This design was run with a modified .lib file in place of the original IHP SG13G2 PDK's. Gate delays, capacitances and power were changed (see the excerpt below), so these are not the results of the original IHP SG13G2. The PDK's .lef, .gds and wire RC files are unchanged.

**src/rtl/mmio_sensor_hub.sv**
```systemverilog
// Memory-mapped hub for beam-break sensors: per-channel synchroniser, debounce,
// saturating coin-event counters, sticky pending flags and CPU output registers.
module mmio_sensor_hub #(
    parameter int unsigned NUM_CH   = 4,
    parameter int unsigned DEBOUNCE = 16,
    parameter int unsigned CNT_W    = 16,
    parameter int unsigned NUM_OUT  = 6,
    parameter int unsigned ADDR_W   = 12
) (
    input  logic                    clock,
    input  logic                    reset_n,
    input  logic [NUM_CH-1:0]       sensor_in,
    input  logic [ADDR_W-1:0]       mem_addr,
    input  logic                    mem_wren,
    input  logic [31:0]             mem_wdata,
    output logic [31:0]             mem_rdata,
    output logic                    mmio_hit,
    output logic [32*NUM_OUT-1:0]   out_regs,
    output logic                    irq
);

    localparam int unsigned      DB_W    = $clog2(DEBOUNCE);
    localparam logic [DB_W-1:0]  DB_LAST = DB_W'(DEBOUNCE - 1);
    localparam logic [CNT_W-1:0] CNT_MAX = '1;

    logic [NUM_CH-1:0] sync1, sync2, deb;
    logic [DB_W-1:0]   db_cnt [NUM_CH];
    logic [NUM_CH-1:0] deb_flip, ev;
    logic [CNT_W-1:0]  count [NUM_CH];
    logic [NUM_CH-1:0] pending, pending_next, clr_pend;
    logic [31:0]       out_q [NUM_OUT];
    logic [4:0]        off;
    logic              wr, clr_cnt, clr_out;

    assign mmio_hit = ~|mem_addr[ADDR_W-1:5];
    assign off      = mem_addr[4:0];
    assign wr       = mem_wren & mmio_hit;
    assign clr_cnt  = wr && (off == 5'd31) && mem_wdata[0];
    assign clr_out  = wr && (off == 5'd31) && mem_wdata[1];
    assign clr_pend = (wr && (off == 5'd30)) ? mem_wdata[NUM_CH-1:0] : '0;

    // The event pulse fires on the same edge the debounced state falls,
    // so the count updates exactly 2+DEBOUNCE cycles after a raw edge.
    always_comb begin
        deb_flip = '0;
        ev       = '0;
        for (int i = 0; i < int'(NUM_CH); i++) begin
            deb_flip[i] = (sync2[i] != deb[i]) && (db_cnt[i] == DB_LAST);
            ev[i]       = deb_flip[i] & deb[i];
        end
    end

    assign pending_next = (pending & ~clr_pend) | ev;

    always_ff @(posedge clock or negedge reset_n) begin
        if (!reset_n) begin
            sync1 <= '1;
            sync2 <= '1;
            deb   <= '1;
            for (int i = 0; i < int'(NUM_CH); i++) db_cnt[i] <= '0;
        end else begin
            sync1 <= sensor_in;
            sync2 <= sync1;
            for (int i = 0; i < int'(NUM_CH); i++) begin
                if (sync2[i] == deb[i] || deb_flip[i]) db_cnt[i] <= '0;
                else                                    db_cnt[i] <= db_cnt[i] + 1'b1;
                if (deb_flip[i]) deb[i] <= sync2[i];
            end
        end
    end

    always_ff @(posedge clock or negedge reset_n) begin
        if (!reset_n) begin
            for (int i = 0; i < int'(NUM_CH); i++) count[i] <= '0;
            pending <= '0;
            irq     <= 1'b0;
        end else begin
            for (int i = 0; i < int'(NUM_CH); i++) begin
                if (clr_cnt)                          count[i] <= CNT_W'(ev[i]);
                else if (ev[i] && count[i] != CNT_MAX) count[i] <= count[i] + 1'b1;
            end
            pending <= pending_next;
            irq     <= |pending_next;
        end
    end

    always_ff @(posedge clock or negedge reset_n) begin
        if (!reset_n) begin
            for (int k = 0; k < int'(NUM_OUT); k++) out_q[k] <= '0;
        end else begin
            for (int k = 0; k < int'(NUM_OUT); k++) begin
                if (clr_out)                          out_q[k] <= '0;
                else if (wr && off == 5'(16 + k))     out_q[k] <= mem_wdata;
            end
        end
    end

    always_comb begin
        out_regs = '0;
        for (int k = 0; k < int'(NUM_OUT); k++) out_regs[32*k +: 32] = out_q[k];
    end

    always_comb begin
        mem_rdata = '0;
        if (mmio_hit) begin
            for (int i = 0; i < int'(NUM_CH); i++)
                if (off == 5'(i)) mem_rdata = 32'(count[i]);
            if (off == 5'd8) mem_rdata[NUM_CH-1:0] = pending;
            if (off == 5'd9) mem_rdata[NUM_CH-1:0] = ~deb;
            for (int k = 0; k < int'(NUM_OUT); k++)
                if (off == 5'(16 + k)) mem_rdata = out_q[k];
        end
    end

endmodule

```
**config.mk**
```make
export PLATFORM = ihp-sg13g2
export DESIGN_NAME = mmio_sensor_hub
export DESIGN_NICKNAME = d
export VERILOG_FILES = /design/src/rtl/mmio_sensor_hub.sv
export SDC_FILE = /design/constraint.sdc
export NUM_CORES = 1
export LEC_CHECK = 0
export BUFFER_PORTS_ARGS = -buffer_cell sg13g2_buf_2
export CAP_MARGIN = 40
export CORE_UTILIZATION = 51
export DETAILED_ROUTE_END_ITERATION = 16
export GPL_ROUTABILITY_DRIVEN = 1
export LIB_FILES = /design/modified/sg13g2_stdcell_typ_1p20V_25C.lib
export PLACE_DENSITY = 0.87
export SETUP_SLACK_MARGIN = 0.5
export SYNTH_ARGS = -nofsm -noshare
export SYNTH_HDL_FRONTEND = slang
export SYNTH_SLANG_ARGS = --single-unit
```
**constraint.sdc**
```tcl
create_clock -name clock -period 2 [get_ports clock]
set_clock_uncertainty 0.2 [all_clocks]
set_input_delay 0.1 -clock clock [delete_from_list [all_inputs] [get_ports clock]]
set_output_delay 0.1 -clock clock [all_outputs]
set_load 0.02 [all_outputs]
```
**ihp-sg13g2_excerpts/config.mk**
```make
# Excerpt of ihp-sg13g2/config.mk
# The design's config.mk overrides what is set with ?=.
export DONT_USE_CELLS += \
sg13g2_lgcp_1 \
sg13g2_sighold \
sg13g2_slgcp_1 \
sg13g2_dfrbp_2
export CORE_MARGIN ?= 17.5
export PLACE_DENSITY ?= 0.65
export MIN_ROUTING_LAYER    ?= Metal2
export MAX_ROUTING_LAYER    ?= Metal5
```
**ihp-sg13g2_excerpts/tech.lef**
```lef
# Excerpt of ihp-sg13g2/lef/sg13g2_tech.lef
LAYER Metal1
  TYPE ROUTING ;
  DIRECTION HORIZONTAL ;
  PITCH 0.42 ;
  WIDTH 0.16 ;
END Metal1
LAYER Metal2
  TYPE ROUTING ;
  DIRECTION VERTICAL ;
  PITCH 0.48 ;
  WIDTH 0.20 ;
END Metal2
LAYER Metal3
  TYPE ROUTING ;
  DIRECTION HORIZONTAL ;
  PITCH 0.42 ;
  WIDTH 0.20 ;
END Metal3
LAYER Metal4
  TYPE ROUTING ;
  DIRECTION VERTICAL ;
  PITCH 0.48 ;
  WIDTH 0.20 ;
END Metal4
LAYER Metal5
  TYPE ROUTING ;
  DIRECTION HORIZONTAL ;
  PITCH 0.42 ;
  WIDTH 0.20 ;
END Metal5
# Excerpt of ihp-sg13g2/lef/sg13g2_stdcell.lef
SITE CoreSite
  CLASS CORE ;
  SIZE 0.48 BY 3.78 ;
END CoreSite
```
**ihp-sg13g2_excerpts/setRC.tcl**
```tcl
# Excerpt of ihp-sg13g2/setRC.tcl
# kohm/um and pF/um, for estimates until the routed wires are extracted.
set_layer_rc -layer Metal2 -resistance 2.53519E-03 -capacitance 1.69121E-04
set_layer_rc -layer Metal3 -resistance 1.54329E-03 -capacitance 1.82832E-04
set_layer_rc -layer Metal4 -resistance 6.31424E-04 -capacitance 1.66454E-04
set_layer_rc -layer Metal5 -resistance 6.84051E-04 -capacitance 8.57431E-05
set_wire_rc -signal -resistance 2.07259E-03 -capacitance 1.73072E-04
set_wire_rc -clock -resistance 2.48603E-03 -capacitance 1.44812E-04
```
**ihp-sg13g2_excerpts/modified/cells.lib**
```liberty
/* modified .lib: these are not the original PDK's values */
/* Excerpt of the modified library that the flow read. It holds, for a selection of cell families,
   the type with the most instances after synthesis (run 1). It also covers part of the worst setup
   path after synthesis (run 1). Some of that path's arcs have their delay table, with only the
   index points near the path's slews and loads. The other tables are samples, cut to their first
   index points. Everything else is left out. */
/* /design/modified/sg13g2_stdcell_typ_1p20V_25C.lib (modified) */
library (sg13g2_stdcell_typ_1p20V_25C) {
  delay_model : table_lookup;
  capacitive_load_unit (1,pf);
  leakage_power_unit : "1pW";
  time_unit : "1ns";
  voltage_unit : "1V";
  nom_voltage : 1.2;
  power_lut_template (POWER_7x7ds1) {
    variable_1 : input_transition_time;
    variable_2 : total_output_net_capacitance;
  }
  lu_table_template (TIMING_DELAY_7x7ds1) {
    variable_1 : input_net_transition;
    variable_2 : total_output_net_capacitance;
  }
  power_lut_template (passive_POWER_7x1ds1) {
    variable_1 : input_transition_time;
  }
  cell (sg13g2_a21oi_1) {
    area : 9.072;
    pin (Y) {
      direction : "output";
      function : "!((A1*A2)+B1)";
      timing () {
        related_pin : "A2";
        timing_sense : negative_unate;
        timing_type : combinational;
        cell_fall (TIMING_DELAY_7x7ds1) {
          index_1 ("0.0186, 0.0966, 0.174");
          index_2 ("0.001, 0.0234, 0.039");
          values ( \
            "0.0747721, 0.236396, 0.345853", \
            "0.124018, 0.300247, 0.410612", \
            "0.15639, 0.355548, 0.470356" \
          );
        }
      }
    }
    pin (A1) {
      direction : "input";
      capacitance : 0.00340573;
    }
    pin (A2) {
      direction : "input";
      capacitance : 0.00344592;
    }
    pin (B1) {
      direction : "input";
      capacitance : 0.00325247;
    }
  }
  cell (sg13g2_a22oi_1) {
    area : 10.8486;
    cell_leakage_power : 181.913;
    pin (Y) {
      direction : "output";
      function : "!((A1*A2)+(B1*B2))";
    }
    pin (A1) {
      direction : "input";
      capacitance : 0.00350708;
    }
    pin (A2) {
      direction : "input";
      capacitance : 0.00349813;
    }
    pin (B1) {
      direction : "input";
      capacitance : 0.00343279;
    }
    pin (B2) {
      direction : "input";
      capacitance : 0.00340739;
    }
  }
  cell (sg13g2_and2_1) {
    area : 9.072;
    cell_leakage_power : 235.313;
    pin (X) {
      direction : "output";
      function : "(A*B)";
      internal_power () {
        related_pin : "B";
        rise_power (POWER_7x7ds1) {
          index_1 ("0.0186, 0.0966");
          index_2 ("0.001, 0.0234, 0.039");
          values ( \
            "0.011681, 0.0122827, 0.0122862", \
            "0.0113125, 0.0118511, 0.0119951" \
          );
        }
      }
    }
    pin (A) {
      direction : "input";
      capacitance : 0.00205947;
    }
    pin (B) {
      direction : "input";
      capacitance : 0.00205426;
    }
  }
  cell (sg13g2_and4_1) {
    area : 14.5152;
    pin (X) {
      direction : "output";
      function : "(A*B*C*D)";
      timing () {
        related_pin : "A";
        timing_sense : positive_unate;
        timing_type : combinational;
        cell_rise (TIMING_DELAY_7x7ds1) {
          index_1 ("0.0966, 0.174");
          index_2 ("0.001, 0.0234");
          values ( \
            "0.162562, 0.256977", \
            "0.19032, 0.285771" \
          );
        }
      }
    }
    pin (A) {
      direction : "input";
      capacitance : 0.00191951;
    }
    pin (B) {
      direction : "input";
      capacitance : 0.00202159;
    }
    pin (C) {
      direction : "input";
      capacitance : 0.00201786;
    }
    pin (D) {
      direction : "input";
      capacitance : 0.00202431;
    }
  }
  cell (sg13g2_buf_1) {
    area : 7.2576;
    cell_leakage_power : 144.515;
    pin (X) {
      direction : "output";
      function : "A";
      timing () {
        related_pin : "A";
        timing_sense : positive_unate;
        timing_type : combinational;
        cell_fall (TIMING_DELAY_7x7ds1) {
          index_1 ("0.0186, 0.0966, 0.174");
          index_2 ("0.001, 0.0234, 0.039");
          values ( \
            "0.0685078, 0.140258, 0.185606", \
            "0.111126, 0.184777, 0.23021", \
            "0.137047, 0.212503, 0.258079" \
          );
        }
      }
    }
    pin (A) {
      direction : "input";
      capacitance : 0.00258026;
    }
  }
  cell (sg13g2_dfrbpq_1) {
    area : 48.9888;
    cell_leakage_power : 811.72;
    pin (Q) {
      direction : "output";
      function : "IQ";
      timing () {
        related_pin : "CLK";
        timing_sense : non_unate;
        timing_type : rising_edge;
        cell_rise (TIMING_DELAY_7x7ds1) {
          index_1 ("0.0186, 0.0966");
          index_2 ("0.001, 0.0234");
          values ( \
            "0.256352, 0.363352", \
            "0.317968, 0.425911" \
          );
        }
      }
    }
    pin (CLK) {
      direction : "input";
      capacitance : 0.00238192;
      internal_power () {
        rise_power (passive_POWER_7x1ds1) {
          index_1 ("0.0186, 0.0966, 0.174");
          values ( \
            "0.010384, 0.0100209, 0.0100457" \
          );
        }
      }
    }
    pin (D) {
      direction : "input";
      capacitance : 0.00122087;
    }
    pin (RESET_B) {
      direction : "input";
      capacitance : 0.00437453;
    }
    ff (IQ,IQN) {
      clear : "RESET_B'";
      clocked_on : "CLK";
      next_state : "D";
    }
  }
  cell (sg13g2_inv_1) {
    area : 5.4432;
    cell_leakage_power : 61.1131;
    pin (Y) {
      direction : "output";
      function : "!(A)";
      timing () {
        related_pin : "A";
        timing_sense : negative_unate;
        timing_type : combinational;
        cell_rise (TIMING_DELAY_7x7ds1) {
          index_1 ("0.0186, 0.0966");
          index_2 ("0.001, 0.0234");
          values ( \
            "0.0341374, 0.140929", \
            "0.0661234, 0.211449" \
          );
        }
      }
    }
    pin (A) {
      direction : "input";
      capacitance : 0.0028101;
    }
  }
  cell (sg13g2_mux2_1) {
    area : 18.144;
    cell_leakage_power : 206.925;
    pin (X) {
      direction : "output";
      function : "(!S*A0)+(S*A1)";
      timing () {
        related_pin : "A0";
        timing_sense : positive_unate;
        timing_type : combinational;
        cell_rise (TIMING_DELAY_7x7ds1) {
          index_1 ("0.0186, 0.0966, 0.174");
          index_2 ("0.001, 0.0234, 0.039");
          values ( \
            "0.0940926, 0.1782, 0.231068", \
            "0.136389, 0.220893, 0.273875", \
            "0.165171, 0.250739, 0.303891" \
          );
        }
      }
      internal_power () {
        related_pin : "S";
        rise_power (POWER_7x7ds1) {
          index_1 ("0.0186, 0.0966, 0.174");
          index_2 ("0.001, 0.0234");
          values ( \
            "0.0114367, 0.0119163", \
            "0.0113216, 0.0117769", \
            "0.0112823, 0.0116484" \
          );
        }
      }
    }
    pin (A0) {
      direction : "input";
      capacitance : 0.00347569;
    }
    pin (A1) {
      direction : "input";
      capacitance : 0.00360576;
    }
    pin (S) {
      direction : "input";
      capacitance : 0.00631289;
    }
  }
  cell (sg13g2_nand3_1) {
    area : 9.072;
    cell_leakage_power : 96.7751;
    pin (Y) {
      direction : "output";
      function : "!(A*B*C)";
    }
    pin (A) {
      direction : "input";
      capacitance : 0.0025054;
    }
    pin (B) {
      direction : "input";
      capacitance : 0.00261826;
    }
    pin (C) {
      direction : "input";
      capacitance : 0.00259188;
    }
  }
  cell (sg13g2_nand4_1) {
    area : 10.8864;
    pin (Y) {
      direction : "output";
      function : "!(A*B*C*D)";
      timing () {
        related_pin : "D";
        timing_sense : negative_unate;
        timing_type : combinational;
        cell_fall (TIMING_DELAY_7x7ds1) {
          index_1 ("0.0186, 0.0966, 0.174");
          index_2 ("0.001, 0.0234, 0.039");
          values ( \
            "0.0895928, 0.281761, 0.414114", \
            "0.117498, 0.313184, 0.445927", \
            "0.13662, 0.338511, 0.471835" \
          );
        }
      }
    }
    pin (A) {
      direction : "input";
      capacitance : 0.0024978;
    }
    pin (B) {
      direction : "input";
      capacitance : 0.002619;
    }
    pin (C) {
      direction : "input";
      capacitance : 0.00263529;
    }
    pin (D) {
      direction : "input";
      capacitance : 0.00260943;
    }
  }
  cell (sg13g2_nor2_1) {
    area : 7.2576;
    cell_leakage_power : 152.579;
    pin (Y) {
      direction : "output";
      function : "!(A+B)";
      timing () {
        related_pin : "A";
        timing_sense : negative_unate;
        timing_type : combinational;
        cell_rise (TIMING_DELAY_7x7ds1) {
          index_1 ("0.0186, 0.0966");
          index_2 ("0.001, 0.0234, 0.039");
          values ( \
            "0.0465622, 0.191938, 0.291593", \
            "0.0728278, 0.226484, 0.326474" \
          );
        }
      }
    }
    pin (A) {
      direction : "input";
      capacitance : 0.00370963;
    }
    pin (B) {
      direction : "input";
      capacitance : 0.00356125;
    }
  }
  cell (sg13g2_o21ai_1) {
    area : 9.072;
    cell_leakage_power : 202.624;
    pin (Y) {
      direction : "output";
      function : "!((A1+A2)*B1)";
      timing () {
        related_pin : "A2";
        timing_sense : negative_unate;
        timing_type : combinational;
        cell_rise (TIMING_DELAY_7x7ds1) {
          index_1 ("0.0966, 0.174");
          index_2 ("0.001, 0.0234");
          values ( \
            "0.114267, 0.32759", \
            "0.141105, 0.372834" \
          );
        }
      }
    }
    pin (A1) {
      direction : "input";
      capacitance : 0.00418072;
    }
    pin (A2) {
      direction : "input";
      capacitance : 0.00414234;
    }
    pin (B1) {
      direction : "input";
      capacitance : 0.00397994;
    }
  }
  cell (sg13g2_or3_1) {
    area : 12.7008;
    cell_leakage_power : 108.511;
    pin (X) {
      direction : "output";
      function : "(A+B+C)";
      timing () {
        related_pin : "C";
        timing_sense : positive_unate;
        timing_type : combinational;
        cell_rise (TIMING_DELAY_7x7ds1) {
          index_1 ("0.174, 0.3294");
          index_2 ("0.001, 0.0234");
          values ( \
            "0.215835, 0.343379", \
            "0.275789, 0.409883" \
          );
        }
      }
    }
    pin (A) {
      direction : "input";
      capacitance : 0.00267206;
    }
    pin (B) {
      direction : "input";
      capacitance : 0.00260346;
    }
    pin (C) {
      direction : "input";
      capacitance : 0.00247517;
    }
  }
  cell (sg13g2_xnor2_1) {
    area : 14.5152;
    cell_leakage_power : 276.569;
    pin (Y) {
      direction : "output";
      function : "!(A^B)";
      timing () {
        related_pin : "A";
        timing_sense : non_unate;
        timing_type : combinational;
        cell_rise (TIMING_DELAY_7x7ds1) {
          index_1 ("0.0186, 0.0966, 0.174");
          index_2 ("0.001, 0.0234");
          values ( \
            "0.0962811, 0.329955", \
            "0.14503, 0.386892", \
            "0.175314, 0.43607" \
          );
        }
      }
    }
    pin (A) {
      direction : "input";
      capacitance : 0.00477852;
    }
    pin (B) {
      direction : "input";
      capacitance : 0.00432506;
    }
  }
}
```
(results with the modified .lib)
The excerpt's cells in the synthesized netlist (run 1)
instances and area
  library cell      number  area of all instances (µm²)
  dfrbpq_1          289     14,157.8
  and2_1            244     2,213.6
  mux2_1            223     4,046.1
  a22oi_1           92      998.1
  nor2_1            67      486.3
  nand3_1           53      480.8
  a21oi_1           52      471.7
  buf_1             52      377.4
  nand4_1           33      359.3
  and4_1            25      362.9
  o21ai_1           25      226.8
  inv_1             24      130.6
  xnor2_1           21      304.8
  or3_1             5       63.5
  other types (20)  238     2,796.0
  all cells         1,443   27,475.6

Slew, load and delay along the worst setup path after synthesis (run 1)
OpenSTA, ideal clock, no wires.

launch
  path type = flip-flop to flip-flop
  clock arrival at the launching flip-flop = 0.0000 ns

arc by arc
  library cell  timing arc  edges         slew at the input (ns)  fanout  output load (pF)  arc delay (ns)  arrival at the output (ns)
  dfrbpq_1      CLK -> Q    rise -> rise  0.0000                  7       0.0196            0.3302          0.3302
  and4_1        A -> X      rise -> rise  0.1450                  1       0.0030            0.1886          0.5188
  buf_2         A -> X      rise -> rise  0.0466                  4       0.0100            0.1084          0.6271
  nand4_1       D -> Y      rise -> fall  0.0436                  1       0.0026            0.1119          0.7390
  buf_1         A -> X      fall -> fall  0.0924                  7       0.0216            0.1766          0.9156
  o21ai_1       A2 -> Y     fall -> rise  0.0980                  5       0.0174            0.2714          1.1870
  or3_1         C -> X      rise -> rise  0.2710                  1       0.0035            0.2679          1.4550
  a21oi_1       A2 -> Y     rise -> fall  0.0652                  1       0.0012            0.1060          1.5609

end of the path
  data arrival time = 1.5609 ns
  data required time = 1.5720 ns
  slack = 0.0111 ns

(results with the modified .lib)
==> results.cfg, run 1 <==
[status]
run_status = finished, violations left
violated_checks = negative setup slack

[drt]
detail_route.first_pass.iterations = 7
routed_wl_mm = 89.6
vias = 15892
metal3_wire_length_mm = 35.9
drcViolationCount = 0
vias_per_cell = 7.44
wl_per_instance_um = 41.9
ant_nets = 0
metal4_length_mm = 12.7
drtIter0Drc = 2057
metal2Wirelength_mm = 40.4

[hold_path]
worstHoldPathType = input pin to asynchronous set/reset pin

[logic_synthesis]
synth-warning-count = 1
yosysUniqueCellTypes = 34
yosys-mux-area-fraction = 0.149
synth-compound-area-share = 0.0699
mappedNetlistArea_sq_mm = 0.0275
synth_simple_gate_area_frac = 0.190
biggest_area_consumer_among_synthesized_cells = sg13g2_dfrbpq_1
ys.flop_type = sg13g2_dfrbpq_1
syn-num-nets = 1494
ys_top_cells_by_count = sg13g2_dfrbpq_1 (289), sg13g2_and2_1 (244), sg13g2_mux2_1 (223), sg13g2_a22oi_1 (92), sg13g2_nor2_1 (67)
post_synth_inst_count = 1443
area_share_of_the_largest_cell_type_after_synthesis = 0.515
post_synth.cell_area_avg_sq_um = 19.0
yosys.area_share.xor_xnor = 0.0222
synth_sequential_area_ratio = 0.515
synthMostInstantiatedCell = sg13g2_dfrbpq_1
dominant_combinational_cell_family_by_area_after_synthesis = simple AND/OR/NAND/NOR gates
total_of_flip_flops_plus_latches_after_synthesis = 289
synth_area_leaders = sg13g2_dfrbpq_1 (52%), sg13g2_mux2_1 (15%), sg13g2_and2_1 (8.1%), sg13g2_a22oi_1 (3.6%), sg13g2_nor2_1 (1.8%)

[timing]
setup_violations = 49
worst_slew_margin_rel = 0.831
fin_ws_ps = -523
timing_hold_violations_final = 0
post-route-period-util = 1.26
timing.fmax_mhz = 396
layout_min_cycle_time_ps = 2520
tightest_slew_ps = 425
finalSetupTns_ps = -8570
report.final.slew_viol_count = 0
rsz_0062_raised_after_global_routing = true
fin_hold_ws_ps = 61.6
drv_fanout = 0

[global_route]
grt-ovfl-total = 0
antenna_found_initial = 0
grt_pass1_vias = 14658
grt.total_usage = 0.147
grt_max_degree = 9
first_pass_grt_wire_length_mm = 121

[clock_network]
tritoncts = done
clk_pin_slew_ps = 40
clk_latency_ps = 460
clock_tree.htree_level_count = 3
cts-root-buf = sg13g2_buf_8
cts_sinks = 289
cts_buffers = 46
cts_max_path_buffers = 3

[cells_and_area]
fin_nets = 2185
layout.core_utilization = 0.720
final.fill_count = 1877
drive_gt1_frac = 0.343
diodes = 0
flow.area_growth_from_synthesis_pct = 40.0

[power]
p_leak_nw = 1530
power.share.sequential = 0.576
switchingPower_mw = 2.15
sw_frac = 0.170
share_comb_of_total_power = 0.044
power.density_mw_per_mm2 = 329
intPower_mw = 10.5
power.ir.vdd_worst_mv = 4.75
power_frac_clock = 0.379

[die]
core_region_area_sq_mm = 0.0535
die_x_um = 267
num_rows = 61
floorplan.die_area_sq_mm = 0.0714
well_tap_count = 0
die-height_um = 267
io-pin-count = 277
initial_core_util = 0.514

[setup_path]
cp_slowest_stage_delay_ps = 410
worst_path_max_delay_cell = sg13g2_a221oi_1
crit_end = mem_rdata[4]
cp_depth = 6
worstPathArrival_ps = 2220
crit_path_max_fo = 2
crit_chain = mux2_1 > a22oi_1 > inv_1 > a221oi_1 > a21oi_2 > buf_2
r2r_start = count[56]
cp-end-kind = output pin
capture_instance_of_the_worst_register_to_register_path = count[51]
ff2ff_setup_slack_ps = -400
critical_path_required_ps = 1700
reg2reg_depth = 8
crit_type = register to output pin
worst_path_dominant_cell_family = compound AO/OA/AOI/OAI gates
critical_path.startpoint_type = register
setup.worst_path.start = count[4]
worst-path-buf-inv = 2

[placement]
routability_congestion_estimate = 0.611
numPortBuffers = 276
dpl.hpwl_mm = 57.5
dpl_worst_slack_ps = -205

[flow_run]
drv.max_cap_violation_count = 0
[routing by layer]
layer   track usage  vias to the layer above  share of wire
Metal5      0.00115                        -         0.0058
Metal4       0.0256                       90           0.14
Metal3        0.214                     1514           0.40
Metal2        0.366                     7583           0.45
Metal1            -                     6705              -
[through the flow]
stage	cell area, sq um	std cells	power, mW
3_5_place_dp	32400	1893	7.78
4_1_cts	37200	2074	12.5
3_3_place_gp	32400	1893	7.76
5_1_grt	38500	2137	12.8
6_report	38500	2137	12.6
2_1_floorplan	28700	1443	7.55
[sequential cells by signal, indices dropped and copies added (netlist names)]
signal,flops
pending,4
irq,1
sync1,4
db_cnt,16
sync2,4
count,64
deb,4
out_regs,192
[worst min path at each step]
stage	from	end	slack (ps)
2_1_floorplan	sensor_in[0]	sync1[0]	-10
3_3_place_gp	sensor_in[3]	sync1[3]	90
3_5_place_dp	sensor_in[3]	sync1[3]	80
4_1_cts	mem_wdata[1]	pending[1]	6
5_1_grt	reset_n	out_regs[21]	50
6_report	reset_n	out_regs[21]	60
[power groups by stage]
stage	registers [mW]	clock network [mW]	logic, mW
2_1_floorplan	7.37	0	0.184
3_3_place_gp	7.36	0	0.407
3_5_place_dp	7.36	0	0.421
4_1_cts	7.28	4.70	0.505
5_1_grt	7.28	4.96	0.585
6_report	7.29	4.80	0.561
[layout make-up]
type / count / area, sq um / share of cell area
Sequential cell: 289 / 14300 / 0.371
Multi-Input combinational cell: 1004 / 12300 / 0.320
Timing Repair Buffer: 768 / 9660 / 0.251
Clock buffer: 50 / 2030 / 0.0529
Inverter: 25 / 167 / 0.00434
Clock inverter: 1 / 10.9 / 0.000283
[what timing repair did]
item                       in CTS  in global routing
setup endpoints to repair     281                309
resized for setup             212                107
hold buffers                   39                  0
gates cloned                    0                  0
hold endpoints to repair      196                  0
setup buffers                  91                 63
pin swaps                     108                112
[cell families (layout without fill, tap and decap cells)]
kind of cell,after synthesis,after routing
AO/OA/AOI/OAI,185,185
XOR/XNOR,42,42
buffers and inverters,150,844
flip-flops,289,289
multiplexers,224,224
AND/OR/NAND/NOR,553,553
[layout by cell type (no fill, tap or decap), types with 12 or more instances in the layout]
master,n
sg13g2_nor4_2,12
sg13g2_nor2_1,62
sg13g2_nand2_1,32
sg13g2_buf_2,347
sg13g2_and3_1,13
sg13g2_dlygate4sd3_1,39
sg13g2_buf_4,20
sg13g2_dfrbpq_2,65
sg13g2_nand3_1,53
sg13g2_nand4_1,33
sg13g2_nor3_2,18
sg13g2_buf_8,104
sg13g2_and2_1,220
sg13g2_mux2_1,222
sg13g2_xnor2_1,21
sg13g2_o21ai_1,25
sg13g2_a21oi_2,34
sg13g2_inv_1,23
sg13g2_a22oi_1,92
sg13g2_and4_1,22
sg13g2_buf_16,77
sg13g2_and2_2,24
sg13g2_xor2_1,21
sg13g2_dfrbpq_1,224
sg13g2_buf_1,231
sg13g2_a21oi_1,18
Note: power is estimated with default switching activity, not from simulation.
==> run 2, diff against run 1 <==
--- a/config.mk
+++ b/config.mk
@@ -10,6 +10,7 @@
 export CORE_UTILIZATION = 51
 export DETAILED_ROUTE_END_ITERATION = 16
 export GPL_ROUTABILITY_DRIVEN = 1
+export GPL_TIMING_DRIVEN = 0
 export LIB_FILES = /design/modified/sg13g2_stdcell_typ_1p20V_25C.lib
 export PLACE_DENSITY = 0.87
 export SETUP_SLACK_MARGIN = 0.5
(results with the modified .lib)
==> results.cfg, run 2 (synthesized netlist as in run 1, its figures left out) <==
[setup_path]
crit_path_max_fo = 2
critical_path_required_ps = 1700
cp-end-kind = output pin
crit_chain = mux2_2 > a22oi_1 > inv_1 > a221oi_1 > a21oi_2 > buf_2
worst_path_max_delay_cell = sg13g2_a221oi_1
cp_slowest_stage_delay_ps = 440
worst-path-buf-inv = 2
worst_path_dominant_cell_family = compound AO/OA/AOI/OAI gates
critical_path.startpoint_type = register
crit_type = register to output pin
cp_depth = 6
reg2reg_depth = 8
worstPathArrival_ps = 2520

[global_route]
grt-ovfl-total = 0
antenna_found_initial = 0
first_pass_grt_wire_length_mm = 143
grt.total_usage = 0.182
grt_pass1_vias = 15224
grt_max_degree = 9

[clock_network]
cts_buffers = 46
clk_latency_ps = 460
cts_sinks = 289
clock_tree.htree_level_count = 3
cts-root-buf = sg13g2_buf_8
clk_pin_slew_ps = 30
cts_max_path_buffers = 3
tritoncts = done

[die]
io-pin-count = 277
die-height_um = 267
num_rows = 61
die_x_um = 267
core_region_area_sq_mm = 0.0535
floorplan.die_area_sq_mm = 0.0714
initial_core_util = 0.514
well_tap_count = 0

[drt]
ant_nets = 0
drcViolationCount = 0
wl_per_instance_um = 56.2
vias_per_cell = 8.47
routed_wl_mm = 123
drtIter0Drc = 3146
vias = 18474
detail_route.first_pass.iterations = 8

[cells_and_area]
final.fill_count = 1489
layout.core_utilization = 0.797
flow.area_growth_from_synthesis_pct = 55.0
fin_nets = 2228
diodes = 0
largest_register_ffs = 192
most_common_cell_after_layout_fill_and_taps_aside = sg13g2_buf_2
drive_gt1_frac = 0.382
final_design_area_no_fill_sq_mm = 0.0426
mostFrequentLayoutCells = sg13g2_buf_2 (316), sg13g2_mux2_1 (222), sg13g2_and2_1 (220)
multi_input_area_sq_mm = 0.0124
ff_latch_area_sq_mm = 0.0143

[placement]
routability_congestion_estimate = 0.616
numPortBuffers = 267
post_dp_cell_area_sq_mm = 0.0321
dpl.hpwl_mm = 66.0

[power]
power.density_mw_per_mm2 = 303
power.ir.vdd_worst_mv = 7.89
p_leak_nw = 1490

[flow_run]
drv.max_cap_violation_count = 0

[timing]
post-route-period-util = 1.41
timing.fmax_mhz = 354
fin_hold_ws_ps = 101
rsz_0062_raised_after_global_routing = true
setup_violations = 129
drv_fanout = 0
worst_slew_margin_rel = 0.827
layout_min_cycle_time_ps = 2820
report.final.slew_viol_count = 0
timing_hold_violations_final = 0
tightest_slew_ps = 434
fin_ws_ps = -824

[hold_path]
worstHoldPathType = input pin to register
min_path_cells = 3

[status]
violated_checks = negative setup slack
run_status = finished, violations left
[run 2: changes by cell type in the layout (fill, tap and decap cells not counted), moves of 7 or more]
cell,before,now
sg13g2_and3_1,13,20
sg13g2_buf_8,104,115
sg13g2_buf_1,231,197
sg13g2_buf_16,77,172
sg13g2_and3_2,8,1
sg13g2_dfrbpq_2,65,83
sg13g2_dfrbpq_1,224,206
sg13g2_buf_2,347,316
[run 2: what timing repair did]
| item | 4_1_cts | 5_1_grt |
|---|---|---|
| endpoints found under the hold margin | 184 | 0 |
| hold buffers | 38 | 0 |
| setup buffers | 109 | 139 |
| setup endpoints to repair | 309 | 354 |
| gates resized for setup | 449 | 231 |
| pin swaps | 135 | 165 |
[run 2: area by class of cell]
cell class | instances | area share
repair buffers | 686 | 0.241
inverters | 25 | 0.00358
flip-flops and latches | 289 | 0.336
multi-input cells | 1004 | 0.290
clock buffers | 50 | 0.0477
clock inverters | 1 | 0.000256
plain buffers | 125 | 0.0814
[run 2: where the power goes]
group / total (mW) / switching, mW / internal [mW]
Clock: 4.95 / 1.95 / 3.00
Combinational: 0.678 / 0.379 / 0.299
Sequential: 7.29 / 0.0344 / 7.26
[run 2: metal layers]
| layer | GRT usage | wire [um] | vias to the layer above |
|---|---|---|---|
| Metal5 | 0.00435 | 1940 | - |
| Metal3 | 0.243 | 44400 | 2504 |
| Metal2 | 0.436 | 49400 | 8821 |
| Metal4 | 0.0732 | 26800 | 344 |
| Metal1 | - | - | 6805 |
[run 2: per-stage QoR]
step / worst slack, ps / total power [mW] / cells / TNS, ps
after floorplan: 42.6 / 7.55 / 1443 / 0
after global placement: -3020 / 7.81 / 1710 / -909660
after detailed placement: -1610 / 7.79 / 1843 / -231670
after CTS: -423 / 12.5 / 2041 / -2780
after global routing: -857 / 13.0 / 2180 / -25920
final: -824 / 12.9 / 2180 / -24630
[run 2: tightest hold or removal path, delay by kind of cell]
family | cells | cell delay [ps]
buf+inv | 3 | 590
[run 2: path summary, 6_finish.rpt]
path,start,to,slack [ps]
min reg2reg,sync1[3],sync2[3],130
max,count[4],mem_rdata[4],-820
max in group asynchronous,reset_n,out_regs[160],380
max reg2reg,count[48],count[51],-530
min,sensor_in[2],sync1[2],100
min in group asynchronous,reset_n,pending[3],180
==> run 3, diff against run 2 <==
--- a/config.mk
+++ b/config.mk
@@ -13,6 +13,7 @@
 export GPL_TIMING_DRIVEN = 0
 export LIB_FILES = /design/modified/sg13g2_stdcell_typ_1p20V_25C.lib
 export PLACE_DENSITY = 0.87
+export REMOVE_ABC_BUFFERS = 1
 export SETUP_SLACK_MARGIN = 0.5
 export SYNTH_ARGS = -nofsm -noshare
 export SYNTH_HDL_FRONTEND = slang
(results with the modified .lib)
==> results.cfg, run 3 (synthesized netlist as in run 1, its figures left out) <==
[status]
run_status = finished, violations left
violated_checks = negative setup slack

[cells_and_area]
drive_gt1_frac = 0.339
most_common_cell_after_layout_fill_and_taps_aside = sg13g2_buf_2
mostFrequentLayoutCells = sg13g2_buf_2 (298), sg13g2_and2_1 (232), sg13g2_mux2_1 (223), sg13g2_dfrbpq_1 (223), sg13g2_buf_1 (195)
fin_nets = 2142
final_design_area_no_fill_sq_mm = 0.0392
final_cell_count_without_fillers = 2094
diodes = 0
largest_register_ffs = 192
layout.core_utilization = 0.733
flow.area_growth_from_synthesis_pct = 42.6

[die]
core_region_area_sq_mm = 0.0535
well_tap_count = 0
die_x_um = 267
num_rows = 61
die-height_um = 267
floorplan.die_area_sq_mm = 0.0714
initial_core_util = 0.514
io-pin-count = 277

[timing]
finalSetupTns_ps = -39860
tightest_slew_ps = 731
fin_hold_ws_ps = 87.5
timing.fmax_mhz = 377
fin_ws_ps = -656
timing_hold_violations_final = 0
setup_violations = 236
post-route-period-util = 1.33
report.final.slew_viol_count = 0
rsz_0062_raised_after_global_routing = true
layout_min_cycle_time_ps = 2660
worst_slew_margin_rel = 0.709
drv_fanout = 0

[global_route]
gr-usage-metal4 = 0.0359
grt_max_degree = 9
grt_pass1_vias = 14103
grt-ovfl-total = 0
grt_most_used_layer = Metal2
grt.total_usage = 0.153
antenna_found_initial = 0
first_pass_grt_wire_length_mm = 123
global_route.usage.metal2 = 0.369
metal3_usage = 0.224

[placement]
post_dp_cell_area_sq_mm = 0.0300
dpl_worst_slack_ps = -3040
numPortBuffers = 276
routability_congestion_estimate = 0.605
dp_cells = 1783
dpl.hpwl_mm = 59.8

[clock_network]
cts_buffers = 46
cts-root-buf = sg13g2_buf_8
cts_max_path_buffers = 3
cts_sinks = 289
clock_tree.htree_level_count = 3
clk_pin_slew_ps = 40
clk_latency_ps = 460
tritoncts = done

[setup_path]
cp-end-kind = output pin
critical_path.startpoint_type = input pin
reg2reg_depth = 7
crit_type = input pin to output pin
critical_path_required_ps = 1700
worstPathArrival_ps = 2360
crit_path_max_fo = 8

[drt]
drtIter0Drc = 2080
vias = 16412
detail_route.first_pass.iterations = 5
ant_nets = 0
drcViolationCount = 0
routed_wl_mm = 102
wl_per_instance_um = 48.8
vias_per_cell = 7.84

[hold_path]
min_path_cells = 4
worstHoldPathType = input pin to register

[power]
total_power_mw = 12.8
p_leak_nw = 1540
power.ir.vdd_worst_mv = 6.37
power.density_mw_per_mm2 = 326

[flow_run]
drv.max_cap_violation_count = 0
==> run 3: what timing repair did <==
| action | CTS | global route |
|---|---|---|
| pin swaps | 78 | 186 |
| endpoints found under the hold margin | 192 | 0 |
| setup buffers | 79 | 144 |
| hold buffers | 37 | 0 |
| endpoints found under the setup margin | 303 | 345 |
| resized for setup | 393 | 275 |
==> run 3: final timing paths <==
kind,from,endpoint,slack [ps]
worst max-delay path,mem_addr[3],mem_rdata[7],-660
worst min-delay path,mem_wdata[2],pending[2],90
worst max register to register,count[54],count[51],-430
worst min register to register,sync1[2],sync2[2],120
max in group asynchronous,reset_n,count[16],410
min in group asynchronous,reset_n,out_regs[172],310
==> run 3: critical path: stages <==
cell             delay, ps
sg13g2_buf_2            90
sg13g2_buf_4           170
sg13g2_buf_8           150
sg13g2_nand2b_2        150
sg13g2_buf_8           140
sg13g2_nor4_2           80
sg13g2_buf_4           150
sg13g2_a221oi_1        650
sg13g2_a21oi_2         430
sg13g2_buf_2           250
==> run 3: routing by layer <==
layer | vias up | wire length [um]
Metal1 | 6624 | -
Metal2 | 7815 | 44100
Metal3 | 1827 | 39200
Metal4 | 146 | 17900
Metal5 | - | 1030
==> run 3: cell type report <==
cell class / count / area (sq um)
flip-flops and latches: 289 / 14300
fillers: 1817 / 14300
multi-input cells: 1004 / 12300
repair buffers: 725 / 10400
clock buffers: 50 / 2030
inverters: 25 / 176
clock inverters: 1 / 10.9
==> run 3: where the power goes <==
| group | switching (mW) | internal, mW |
|---|---|---|
| clock | 1.88 | 3.00 |
| combinational | 0.356 | 0.271 |
| sequential | 0.0326 | 7.26 |
